<file path="src/rtl/bus_arbiter_rr_pkg.sv">
// Shared definitions for the RIB bus round-robin arbiter: FSM states, master ids, slave field.
package bus_arbiter_rr_pkg;

  typedef enum logic [1:0] {
    ARB_IDLE = 2'd0,
    ARB_BUSY = 2'd1,
    ARB_ERR  = 2'd2,
    ARB_DONE = 2'd3
  } arb_state_e;

  localparam logic [1:0] M_DATA  = 2'd0;
  localparam logic [1:0] M_INST  = 2'd1;
  localparam logic [1:0] M_JTAG  = 2'd2;
  localparam logic [1:0] M_OTHER = 2'd3;

  localparam int NUM_MASTERS  = 4;
  localparam int SLV_ADDR_MSB = 31;
  localparam int SLV_ADDR_LSB = 28;
  localparam int SLV_W        = SLV_ADDR_MSB - SLV_ADDR_LSB + 1;

  // Instruction fetch alone must never stall the pipeline.
  localparam logic [NUM_MASTERS-1:0] HOLD_MASK =
    (4'b0001 << M_DATA) | (4'b0001 << M_JTAG) | (4'b0001 << M_OTHER);

  function automatic logic [SLV_W-1:0] slave_field(
    input logic [NUM_MASTERS*SLV_W-1:0] sel,
    input logic [1:0]                   idx
  );
    return sel[32'(idx) * SLV_W +: SLV_W];
  endfunction

endpackage

</file>
<file path="src/rtl/bus_arbiter_rr_pick.sv">
// Rotating-priority picker: first set bit of req_i scanning upward from ptr_i, wrapping 3->0.
// Purely combinational; any_o flags that at least one request is present.
module rr_pick4 (
  input  logic [3:0] req_i,
  input  logic [1:0] ptr_i,
  output logic [1:0] winner_o,
  output logic       any_o
);

  always_comb begin
    logic [1:0] idx;
    idx      = ptr_i;
    winner_o = ptr_i;
    any_o    = 1'b0;
    // Scan from farthest to nearest so the nearest set bit is the last assignment.
    for (int i = 3; i >= 0; i--) begin
      idx = ptr_i + 2'(i);
      if (req_i[idx]) begin
        winner_o = idx;
        any_o    = 1'b1;
      end
    end
  end

endmodule

</file>
<file path="src/rtl/bus_arbiter_rr.sv">
// Round-robin, transaction-locked RIB bus arbiter with slave decode and a hung-slave timeout.
// Grant is registered one cycle after a request; the grant stays locked until ack, timeout or decode error.
module bus_arbiter_rr
  import bus_arbiter_rr_pkg::*;
#(
  parameter int NUM_SLAVES = 6,
  parameter int TIMEOUT    = 16,
  parameter int CNT_W      = 8
) (
  input  logic        clk,
  input  logic        rst,
  input  logic [3:0]  m_req_i,
  input  logic [15:0] m_sel_i,
  input  logic        s_ack_i,
  output logic [1:0]  grant_o,
  output logic        grant_valid_o,
  output logic [3:0]  slave_sel_o,
  output logic [3:0]  m_ack_o,
  output logic [3:0]  m_err_o,
  output logic        hold_flag_o
);

  arb_state_e       state_q, state_d;
  logic [1:0]       grant_q, grant_d;
  logic [1:0]       ptr_q, ptr_d;
  logic             gvalid_q, gvalid_d;
  logic [SLV_W-1:0] ssel_q, ssel_d;
  logic [3:0]       ack_q, ack_d;
  logic [3:0]       err_q, err_d;
  logic [CNT_W-1:0] cnt_q, cnt_d;

  logic [1:0]       winner;
  logic             any_req;
  logic [SLV_W-1:0] win_sel;
  logic             sel_ok;
  logic             timed_out;

  rr_pick4 u_pick (
    .req_i    (m_req_i),
    .ptr_i    (ptr_q),
    .winner_o (winner),
    .any_o    (any_req)
  );

  assign win_sel   = slave_field(m_sel_i, winner);
  assign sel_ok    = 32'(win_sel) < NUM_SLAVES;
  assign timed_out = (cnt_q == CNT_W'(TIMEOUT - 1));

  always_ff @(posedge clk or posedge rst) begin
    if (rst) state_q <= ARB_IDLE;
    else     state_q <= state_d;
  end

  always_comb begin
    state_d = state_q;
    case (state_q)
      ARB_IDLE: if (any_req) state_d = sel_ok ? ARB_BUSY : ARB_ERR;
      ARB_BUSY: if (s_ack_i || timed_out) state_d = ARB_DONE;
      ARB_ERR:  state_d = ARB_DONE;
      ARB_DONE: state_d = ARB_IDLE;
      default:  state_d = ARB_IDLE;
    endcase
  end

  always_comb begin
    grant_d  = grant_q;
    ssel_d   = ssel_q;
    gvalid_d = gvalid_q;
    ptr_d    = ptr_q;
    cnt_d    = cnt_q;
    ack_d    = '0;
    err_d    = '0;
    case (state_q)
      ARB_IDLE: begin
        if (any_req) begin
          grant_d  = winner;
          ssel_d   = win_sel;
          gvalid_d = sel_ok;
        end
      end
      ARB_BUSY: begin
        cnt_d = cnt_q + 1'b1;
        // Ack on the timeout cycle still counts as success.
        if (s_ack_i) begin
          gvalid_d = 1'b0;
          ack_d    = 4'b0001 << grant_q;
        end else if (timed_out) begin
          gvalid_d = 1'b0;
          err_d    = 4'b0001 << grant_q;
        end
      end
      ARB_ERR:  err_d = 4'b0001 << grant_q;
      ARB_DONE: begin
        ptr_d = grant_q + 2'd1;
        cnt_d = '0;
      end
      default: ;
    endcase
  end

  always_ff @(posedge clk or posedge rst) begin
    if (rst) begin
      grant_q  <= M_INST;
      ssel_q   <= '0;
      gvalid_q <= 1'b0;
      ptr_q    <= 2'd0;
      cnt_q    <= '0;
      ack_q    <= '0;
      err_q    <= '0;
    end else begin
      grant_q  <= grant_d;
      ssel_q   <= ssel_d;
      gvalid_q <= gvalid_d;
      ptr_q    <= ptr_d;
      cnt_q    <= cnt_d;
      ack_q    <= ack_d;
      err_q    <= err_d;
    end
  end

  assign grant_o       = grant_q;
  assign grant_valid_o = gvalid_q;
  assign slave_sel_o   = ssel_q;
  assign m_ack_o       = ack_q;
  assign m_err_o       = err_q;
  assign hold_flag_o   = (|(m_req_i & HOLD_MASK)) || ((state_q != ARB_IDLE) && (grant_q != M_INST));

endmodule

</file>
<file path="config.mk">
export PLATFORM = ihp-sg13g2
export DESIGN_NAME = bus_arbiter_rr
export DESIGN_NICKNAME = d
export VERILOG_FILES = /design/src/rtl/bus_arbiter_rr_pkg.sv /design/src/rtl/bus_arbiter_rr_pick.sv /design/src/rtl/bus_arbiter_rr.sv
export SDC_FILE = /design/constraint.sdc
export NUM_CORES = 1
export LEC_CHECK = 0
export ABC_AREA = 1
export CAP_MARGIN = 10
export CELL_PAD_IN_SITES_DETAIL_PLACEMENT = 1
export CELL_PAD_IN_SITES_GLOBAL_PLACEMENT = 1
export CORE_ASPECT_RATIO = 1.25
export CORE_MARGIN = 20
export CORE_UTILIZATION = 30
export DETAILED_ROUTE_END_ITERATION = 10
export DONT_BUFFER_PORTS = 1
export PLACE_DENSITY = 0.59
export SYNTH_ARGS = -nofsm -noshare
export SYNTH_HDL_FRONTEND = slang
export SYNTH_SLANG_ARGS = --single-unit
</file>
<file path="constraint.sdc">
create_clock -name clk -period 1.61 [get_ports clk]
set_input_delay 0.0805 -clock clk [delete_from_list [all_inputs] [get_ports clk]]
set_output_delay 0.0805 -clock clk [all_outputs]
set_load 0.05 [all_outputs]
</file>
==> out/qor.csv, run 1 <==
stage,metric,value,unit
yosys,synth unique cells,24,
timing,fmax,0.723,GHz
place,number of port buffers,0,
timing,skew final,0.00611,ns
yosys,synthesized flop and latch total,27,
timing,unrepaired setup endpoints after global routing,no,
layout,fillers,703,
pwr,Combinational Power Share,39.5,%
worst_setup_path,Critical Path Fanout Max,8,
place,Area after DPL,2850,µm²
worst_setup_path,Crit path max-delay family,simple AND/OR/NAND/NOR gates,
worst_hold_path,Hold Path Class,in2reg,
pwr,VDD IR max,0.00546,V
pwr,Pwr per Cell Area,994,nW/µm²
worst_setup_path,crit-path most repeated cell,nand2_1,
routing,1st-iter DRT viols,63,
worst_setup_path,Worst Path Arrival,1.47,ns
routing,DRC,0,
cts,post-CTS sizing,0,
timing,final critical-path share of the clock period,85.9,%
worst_setup_path,CP max stage delay,0.27,ns
layout,Antenna Cells,0,
timing,Final setup viols,0,
routing,Vias/cell,5.68,
floorplan,Die ar.,19000,µm²
yosys,synth warn,1,
grt,GRT Total Usage,4.23,%
grt,largest net degree at the start of global routing,9,
grt,initial antenna violation count,0,
routing,DRT Pass-1 Iters,4,
pwr,Clk network pwr share,8.6,%
pwr,internal power contribution,0.00175,W
timing,max-fanout violation count,0,
worst_setup_path,"critical path, cell by cell",xnor2_1 > nor2_1 > nor2_1 > nand2_1 > nand2_2 > nand2_2 > nand2_1 > nand2_1 > nand2_1 > nand2_1 > nand2_2 > nand3_1 > nand2_1 > nand2_1,
pwr,Net Switching,0.00116,W
pwr,Switching Fraction,39.9,%
cts,clock slew at reported path FFs,0.05,ns
worst_setup_path,Setup Crit Path Kind,reg2reg,
timing,setup TNS,0,ns
layout,Synth-to-Final Area Change,2.41,%
yosys,Post-Syn Instances,205,
cts,CTS tree,done,
worst_setup_path,"Data required, critical path",1.70,ns
layout,fin area,2930,µm²
cts,Post-CTS Setup Repair Bufs,0,
floorplan,die width,127,µm
timing,worst slew pin tran,0.330,ns
cts,H-tree level count,2,
timing,Slew HR,86.8,%
routing,WL/cell,25.1,µm
pwr,Reg power frac,51.8,%
cts,CTS max path bufs,2,
worst_setup_path,R2R Setup Slk,0.23,ns
place,hpwl dp,4.61,mm
worst_setup_path,Critical-path top delay cell,dfrbpq_2,
floorplan,Row Count,28,
place,Placer Congestion,0.500,
routing,post-route ant nets,0,
grt,first-pass GRT wire length,8.78,mm
cts,CTS Buf Count,5,
worst_setup_path,CP startpoint kind,flop,
place,Setup WS pre-CTS,0.129,ns
yosys,Avg Inst Size Synth,13.9,µm²
floorplan,core area,9200,µm²
pwr,leak pwr,378,nW
timing,Fin. Hold Viols,0,
cts,CTS Sinks,27,
timing,final worst slack,0.226,ns
yosys,Syn Std Cell Area,2860,µm²
layout,share of cells above drive strength 1,10.1,%
routing,detailed-route via count,1233,
floorplan,starting density of the core,31.1,%
yosys,Yosys top cell by area,dfrbpq_1,
yosys,Mapped Nets,228,
floorplan,I/O pin count,39,
routing,Detailed Route WL,5.46,mm
yosys,Synth area leaders,"dfrbpq_1, nand2_1, nor2_1",
cts,hold buffer count at CTS,0,
worst_setup_path,crit end category,flop,
worst_setup_path,Buf/Inv on CP,0,
floorplan,Well-Tap Cells,0,
yosys,register area share after synthesis,46.3,%
yosys,Synth top area share,46.3,%
timing,Final Slew Violations,0,
cts,Worst-Skew Late Latency,0.19,ns
layout,nets,241,
run,Max-Cap Viols,0,
cts,Clock Tree Root,buf_4,
timing,Tmin final,1.38,ns
floorplan,Chip Height,149,µm
grt,vias in the first global route,1388,
grt,total global routing overflow,0,
outcome,run status,"complete, no violations",
-- layout make-up --
class	count	area [µm²]	area share, %
Clock buffer	5	72.6	2.48
Multi-Input combinational cell	147	1290	44.0
Clock inverter	1	5.44	0.186
Timing Repair Buffer	10	72.6	2.48
Sequential cell	27	1320	45.3
Inverter	27	165	5.64
-- sequential cells by signal, summed over array words and instances (netlist names) --
signal,count
state_q,2
m_err_o,4
ptr_q,2
cnt_q,8
grant_o,2
slave_sel_o,4
m_ack_o,4
grant_valid_o,1
-- path summary, 6_finish.rpt --
| kind | to | cells past startpoint | startpoint |
|---|---|---|---|
| setup / recovery | state_q[1] | 14 | ptr_q[0] |
| hold / removal | m_ack_o[0] | 2 | s_ack_i |
| setup reg to reg | state_q[1] | 14 | ptr_q[0] |
| hold reg to reg | cnt_q[1] | 2 | cnt_q[1] |
| max in group asynchronous | grant_valid_o | 2 | rst |
| min in group asynchronous | cnt_q[7] | 1 | rst |
-- cell families (layout without fill, tap and decap cells) --
| group | count (synthesis) | after routing | share of synthesized area (%) |
|---|---|---|---|
| and+or+nand+nor | 116 | 116 | 33.5 |
| buffers and inverters | 31 | 43 | 8.70 |
| xor gates and xnor gates | 3 | 3 | 1.52 |
| DFF | 27 | 27 | 46.3 |
| muxes | 3 | 3 | 1.90 |
| AOI/OAI and AO/OA | 25 | 25 | 8.13 |
-- placed cells by master, fill, tap and decap left out --
master / netlist / layout
inv_4: 1 / 1
o21ai_1: 11 / 11
nor2_1: 21 / 21
nor2b_1: 4 / 4
mux2_1: 3 / 3
buf_1: 2 / 10
a21oi_1: 13 / 13
xnor2_1: 3 / 3
buf_4: 0 / 5
dfrbpq_1: 27 / 26
nor2_2: 1 / 1
dfrbpq_2: 0 / 1
nand2b_1: 1 / 1
nand3b_1: 1 / 1
inv_1: 25 / 26
a21oi_2: 1 / 1
nor3_1: 10 / 10
nand4_1: 1 / 1
inv_8: 1 / 1
and3_1: 1 / 1
nand3_1: 13 / 13
nor2b_2: 1 / 1
nand2_2: 11 / 11
nand2_1: 51 / 51
-- synth_stat cells --
| cell type | instances |
|---|---|
| a21oi_1 | 13 |
| a21oi_2 | 1 |
| and3_1 | 1 |
| buf_1 | 2 |
| buf_16 | 1 |
| buf_8 | 1 |
| dfrbpq_1 | 27 |
| inv_1 | 25 |
| inv_4 | 1 |
| inv_8 | 1 |
| mux2_1 | 3 |
| nand2_1 | 51 |
| nand2_2 | 11 |
| nand2b_1 | 1 |
| nand3_1 | 13 |
| nand3b_1 | 1 |
| nand4_1 | 1 |
| nor2_1 | 21 |
| nor2_2 | 1 |
| nor2b_1 | 4 |
| nor2b_2 | 1 |
| nor3_1 | 10 |
| o21ai_1 | 11 |
| xnor2_1 | 3 |
-- routing by layer --
metal | vias up | wire length [µm] | GRT usage (%)
Metal5 | - | 0 | 0
Metal4 | 0 | 0 | 0
Metal3 | 0 | 2250 | 6.24
Metal2 | 542 | 3210 | 11.3
Metal1 | 691 | - | -
-- power by group through the flow --
stage | registers (W) | clock network, W | logic [W]
global route | 0.00154 | 0.000285 | 0.00133
finish | 0.00151 | 0.000251 | 0.00115
global placement | 0.00153 | 0 | 0.00116
CTS | 0.00152 | 0.000263 | 0.00118
floorplan | 0.00146 | 0 | 0.00103
detailed placement | 0.00153 | 0 | 0.00118
-- per-stage QoR --
step / hold slack, ns / std cells / utilization (%) / total power [W]
2_1_floorplan: 0.203 / 205 / - / 0.00249
3_3_place_gp: 0.236 / 211 / 31.0 / 0.00269
3_5_place_dp: 0.234 / 211 / 31.0 / 0.00270
4_1_cts: 0.0289 / 217 / 31.8 / 0.00296
5_1_grt: 0.0244 / 217 / 31.8 / 0.00315
6_report: 0.0288 / 217 / 31.8 / 0.00291
(Power assumes the default switching activity.)
==> run 2, diff against run 1 <==
- PLACE_DENSITY: 0.59 -> 0.55
==> out/qor.csv, run 2 (synthesis results as in run 1) <==
stage,metric,value,unit
layout,share of cells above drive strength 1,11.1,%
cts,CTS tree,done,
floorplan,Die ar.,19000,µm²
floorplan,starting density of the core,31.1,%
grt,total global routing overflow,0,
layout,most frequent cells in the layout,"nand2_1, dfrbpq_1, inv_1, nor2_1",
grt,vias in the first global route,1386,
timing,final critical-path share of the clock period,87.1,%
worst_setup_path,crit end category,flop,
cts,CTS max path bufs,2,
timing,tightest hold margin,0.0261,ns
cts,Worst-Skew Late Latency,0.20,ns
timing,Tmin final,1.40,ns
routing,DRT Pass-1 Iters,4,
timing,fmax,0.713,GHz
floorplan,core area,9200,µm²
cts,H-tree level count,2,
floorplan,Row Count,28,
pwr,leak pwr,378,nW
pwr,VDD IR max,0.00425,V
place,number of port buffers,0,
timing,skew final,0.00729,ns
cts,clock slew at reported path FFs,0.05,ns
routing,WL/cell,27.2,µm
worst_setup_path,crit-path most repeated cell,nand2_1,
timing,max-fanout violation count,0,
worst_setup_path,CP startpoint kind,flop,
grt,GRT Total Usage,4.43,%
routing,Vias/cell,6.15,
layout,Seq. cell area,1320,µm²
cts,Clock Tree Root,buf_4,
routing,DRC,0,
worst_setup_path,CP max stage delay,0.27,ns
worst_setup_path,Setup Crit Path Kind,reg2reg,
floorplan,I/O pin count,39,
grt,initial antenna violation count,0,
floorplan,die width,127,µm
worst_setup_path,Worst Path Arrival,1.49,ns
timing,Final Slew Violations,0,
layout,nets,241,
outcome,run status,"complete, no violations",
run,Max-Cap Viols,0,
place,hpwl dp,4.91,mm
worst_hold_path,Hold Path Class,in2reg,
layout,Antenna Cells,0,
timing,Slew HR,87.0,%
layout,fillers,692,
worst_setup_path,Critical Path Fanout Max,8,
floorplan,Chip Height,149,µm
cts,Post-CTS Setup Repair Bufs,0,
pwr,total power,0.00293,W
worst_setup_path,"critical path, cell by cell",xnor2_1 > nor2_1 > nor2_1 > nand2_1 > nand2_2 > nand2_2 > nand2_1 > nand2_1 > nand2_1 > nand2_1 > nand2_2 > nand3_1 > nand2_1 > nand2_1,
worst_setup_path,Critical-path top delay cell,dfrbpq_1,
worst_setup_path,"Data required, critical path",1.70,ns
routing,Detailed Route WL,5.91,mm
layout,max reg flops,8,
routing,1st-iter DRT viols,46,
floorplan,Well-Tap Cells,0,
cts,CTS Buf Count,5,
place,Placer Congestion,0.525,
cts,CTS Sinks,27,
timing,Final setup viols,0,
layout,Largest Register,cnt_q,
routing,detailed-route via count,1334,
pwr,Pwr per Cell Area,1000,nW/µm²
layout,Synth-to-Final Area Change,2.60,%
timing,unrepaired setup endpoints after global routing,no,
routing,post-route ant nets,0,
timing,Fin. Hold Viols,0,
timing,worst slew pin tran,0.327,ns
grt,largest net degree at the start of global routing,9,
grt,first-pass GRT wire length,9.12,mm
layout,"commonest non-fill, non-tap cell in the layout",nand2_1,
timing,setup TNS,0,ns
layout,Multi-input gate area,1290,µm²
==> run 2: cell count changes in the layout (fill, tap and decap cells not counted) <==
cell	delta
nor2_1	-1
nor2_2	+1
inv_2	+1
inv_1	-1
==> run 2: critical path, delay by kind of cell (launching register included) <==
family           cells  cell delay, ns
AND/OR/NAND/NOR     13            0.86
XOR/XNOR             1            0.15
flip-flops           1            0.27
==> run 2: what timing repair did <==
action / 4_1_cts / 5_1_grt
hold buffers: 0 / 0
setup endpoints to repair: 0 / 6
resized for setup: 0 / 3
==> run 2: stage by stage <==
stage / setup WS (ns) / cells / cell area, µm² / util, %
floorplan: 0.351 / 205 / 2860 / -
global placement: 0.155 / 211 / 2850 / 31.0
detailed placement: 0.108 / 211 / 2850 / 31.0
CTS: 0.0928 / 217 / 2920 / 31.8
global route: 0.00305 / 217 / 2930 / 31.9
finish: 0.208 / 217 / 2930 / 31.9
==> run 2: final timing paths <==
kind | startpoint | endpoint | slack (ns) | cells past startpoint
worst max-delay path | ptr_q[1] | state_q[1] | 0.21 | 14
worst min-delay path | s_ack_i | m_ack_o[1] | 0.03 | 2
worst max register to register | ptr_q[1] | state_q[1] | 0.21 | 14
worst min register to register | cnt_q[1] | cnt_q[1] | 0.30 | 2
max in group asynchronous | rst | m_err_o[0] | 1.06 | 3
min in group asynchronous | rst | m_ack_o[0] | 0.08 | 1
==> run 2: per-layer routing <==
metal | up-vias | GRT usage, % | wire [µm]
Metal5 | - | 0 | 0
Metal4 | 0 | 0.0755 | 46
Metal3 | 13 | 6.39 | 2410
Metal2 | 624 | 12.0 | 3460
Metal1 | 697 | - | -
==> run 2: where the power goes <==
part           internal (W)  switching, W
combinational      0.000420      0.000740
clock              0.000117      0.000142
sequential          0.00121      0.000303
==> run 2: cell type report <==
class | instances | area share, %
Clock buffer | 5 | 2.48
Inverter | 27 | 5.69
Multi-Input combinational cell | 147 | 44.0
Sequential cell | 27 | 45.2
Clock inverter | 1 | 0.186
Timing Repair Buffer | 10 | 2.48
==> run 3, diff against run 2 <==
- clock period: 1.61 -> 1.7 ns (I/O delays scaled with it)
==> out/qor.csv, run 3 (synthesis results as in run 1) <==
stage,metric,value,unit
outcome,run status,"complete, no violations",
timing,setup TNS,0,ns
place,number of port buffers,0,
worst_setup_path,Crit path max-delay family,simple AND/OR/NAND/NOR gates,
timing,unrepaired setup endpoints after global routing,no,
timing,Slew HR,87.9,%
floorplan,die width,127,µm
worst_hold_path,Hold Path Depth,2,
grt,vias in the first global route,1395,
cts,Post-CTS Setup Repair Bufs,0,
worst_setup_path,Reg-to-Reg End,state_q[1],
worst_hold_path,Worst Hold Endpoint,m_ack_o[1],
timing,fmax,0.657,GHz
worst_setup_path,Critical Path Fanout Max,8,
grt,total global routing overflow,0,
floorplan,Well-Tap Cells,0,
routing,DRC,0,
layout,share of cells above drive strength 1,9.72,%
routing,Detailed Route WL,5.77,mm
worst_setup_path,"Data required, critical path",1.78,ns
worst_setup_path,Buf/Inv on CP,0,
pwr,VDD IR max,0.00590,V
floorplan,Row Count,28,
timing,Tmin final,1.52,ns
cts,Clock Tree Root,buf_4,
grt,GRT Total Usage,4.33,%
cts,CTS Buf Count,5,
grt,first-pass GRT wire length,9.04,mm
worst_setup_path,R2R Setup Slk,0.18,ns
routing,1st-iter DRT viols,62,
layout,Synth-to-Final Area Change,2.10,%
place,Placer Congestion,0.527,
cts,post-CTS sizing,0,
cts,clock slew at reported path FFs,0.05,ns
routing,Vias/cell,5.87,
floorplan,core area,9200,µm²
pwr,Pwr per Cell Area,948,nW/µm²
layout,fillers,706,
worst_setup_path,CP max stage delay,0.35,ns
cts,Worst-Skew Late Latency,0.20,ns
timing,Fin. Hold Viols,0,
worst_setup_path,Setup Crit Path Kind,reg2reg,
routing,detailed-route via count,1267,
floorplan,starting density of the core,31.1,%
worst_setup_path,reg2reg start,ptr_q[0],
floorplan,Die ar.,19000,µm²
worst_setup_path,"critical path, cell by cell",nand2_1 > nand2_2 > nand2_1 > nand2_1 > nand2_1 > nand2_2 > nand2_2 > nand2_1 > nand2_1 > nand2_1 > nand2_1 > nand2_2 > nand3_1 > nand2_1 > nand2_1,
worst_setup_path,crit-path most repeated cell,nand2_1,
worst_setup_path,crit end category,flop,
routing,WL/cell,26.7,µm
layout,Multi-input gate area,1290,µm²
grt,initial antenna violation count,0,
timing,Final Slew Violations,0,
timing,final critical-path share of the clock period,89.5,%
cts,CTS tree,done,
layout,nets,240,
layout,fin util,31.7,%
layout,Largest Register,cnt_q,
cts,CTS Sinks,27,
layout,Seq. cell area,1320,µm²
worst_setup_path,Worst Path Arrival,1.61,ns
timing,worst slew pin tran,0.304,ns
grt,largest net degree at the start of global routing,9,
run,Max-Cap Viols,0,
place,hpwl dp,4.76,mm
cts,CTS max path bufs,2,
worst_hold_path,Hold Path Class,in2reg,
pwr,leak pwr,377,nW
layout,max reg flops,8,
floorplan,I/O pin count,39,
layout,"commonest non-fill, non-tap cell in the layout",nand2_1,
timing,Final setup viols,0,
timing,skew final,0.00979,ns
routing,DRT Pass-1 Iters,4,
floorplan,Chip Height,149,µm
layout,Antenna Cells,0,
layout,most frequent cells in the layout,"nand2_1, dfrbpq_1, inv_1, nor2_1",
routing,post-route ant nets,0,
worst_setup_path,CP startpoint kind,flop,
worst_setup_path,Critical-path top delay cell,dfrbpq_1,
worst_setup_path,Reg2Reg Depth,15,
timing,max-fanout violation count,0,
cts,hold buffer count at CTS,0,
cts,H-tree level count,2,
worst_hold_path,Worst Hold Launch,s_ack_i,
==> run 3: cell types whose count changed in the layout (fill, tap and decap cells not counted), sizes merged <==
| cell | delta |
|---|---|
| buf | -1 |
==> run 3: worst reg2reg max path, stage by stage, from the launching register on <==
cell and delay, ns:
dfrbpq_1 0.35, nand2_1 0.12, nand2_2 0.07, nand2_1 0.07, nand2_1 0.05, nand2_1 0.07
nand2_2 0.07, nand2_2 0.13, nand2_1 0.06, nand2_1 0.06, nand2_1 0.04, nand2_1 0.10
nand2_2 0.06, nand3_1 0.07, nand2_1 0.04, nand2_1 0.04
==> run 3: worst max-delay path by stage <==
stage                   from         end  slack [ns]  cells after the start
finish              ptr_q[0]  state_q[1]        0.18                     15
global route        ptr_q[0]  state_q[1]      0.0009                     14
CTS                 ptr_q[0]  state_q[1]        0.17                     15
detailed placement  ptr_q[0]  state_q[1]        0.19                     13
global placement    ptr_q[0]  state_q[1]        0.25                     14
floorplan           ptr_q[0]  state_q[1]        0.44                     17
==> run 3: where the power goes <==
group | switching, W | internal (W)
Combinational | 0.000725 | 0.000392
Clock | 0.000136 | 0.000111
Sequential | 0.000260 | 0.00114
==> run 3: layer usage <==
layer | routed length [µm] | part of all wire (%) | track usage, % | vias up
Metal1 | - | - | - | 699
Metal2 | 3450 | 60 | 11.7 | 564
Metal3 | 2300 | 40 | 6.32 | 4
Metal4 | 18 | 0.31 | 0 | 0
Metal5 | 0 | 0 | 0 | -
==> run 3: per-stage QoR <==
step                instance area (µm²)  instances  setup slack (ns)  total power, W  hold WS, ns
floorplan                          2860        205             0.441         0.00236        0.207
global route                       2920        216          0.000933         0.00297       0.0295
global placement                   2840        210             0.253         0.00252        0.233
CTS                                2920        216             0.171         0.00280       0.0275
finish                             2920        216             0.179         0.00277       0.0321
detailed placement                 2840        210             0.193         0.00255        0.231
==> run 3: cell type report <==
| class | instances | share of cell area (%) |
|---|---|---|
| sequential | 27 | 45.3 |
| multi-input combinational | 147 | 44.1 |
| inverter | 27 | 5.66 |
| clock buffer | 5 | 2.49 |
| timing repair buffer | 9 | 2.24 |
| clock inverter | 1 | 0.187 |
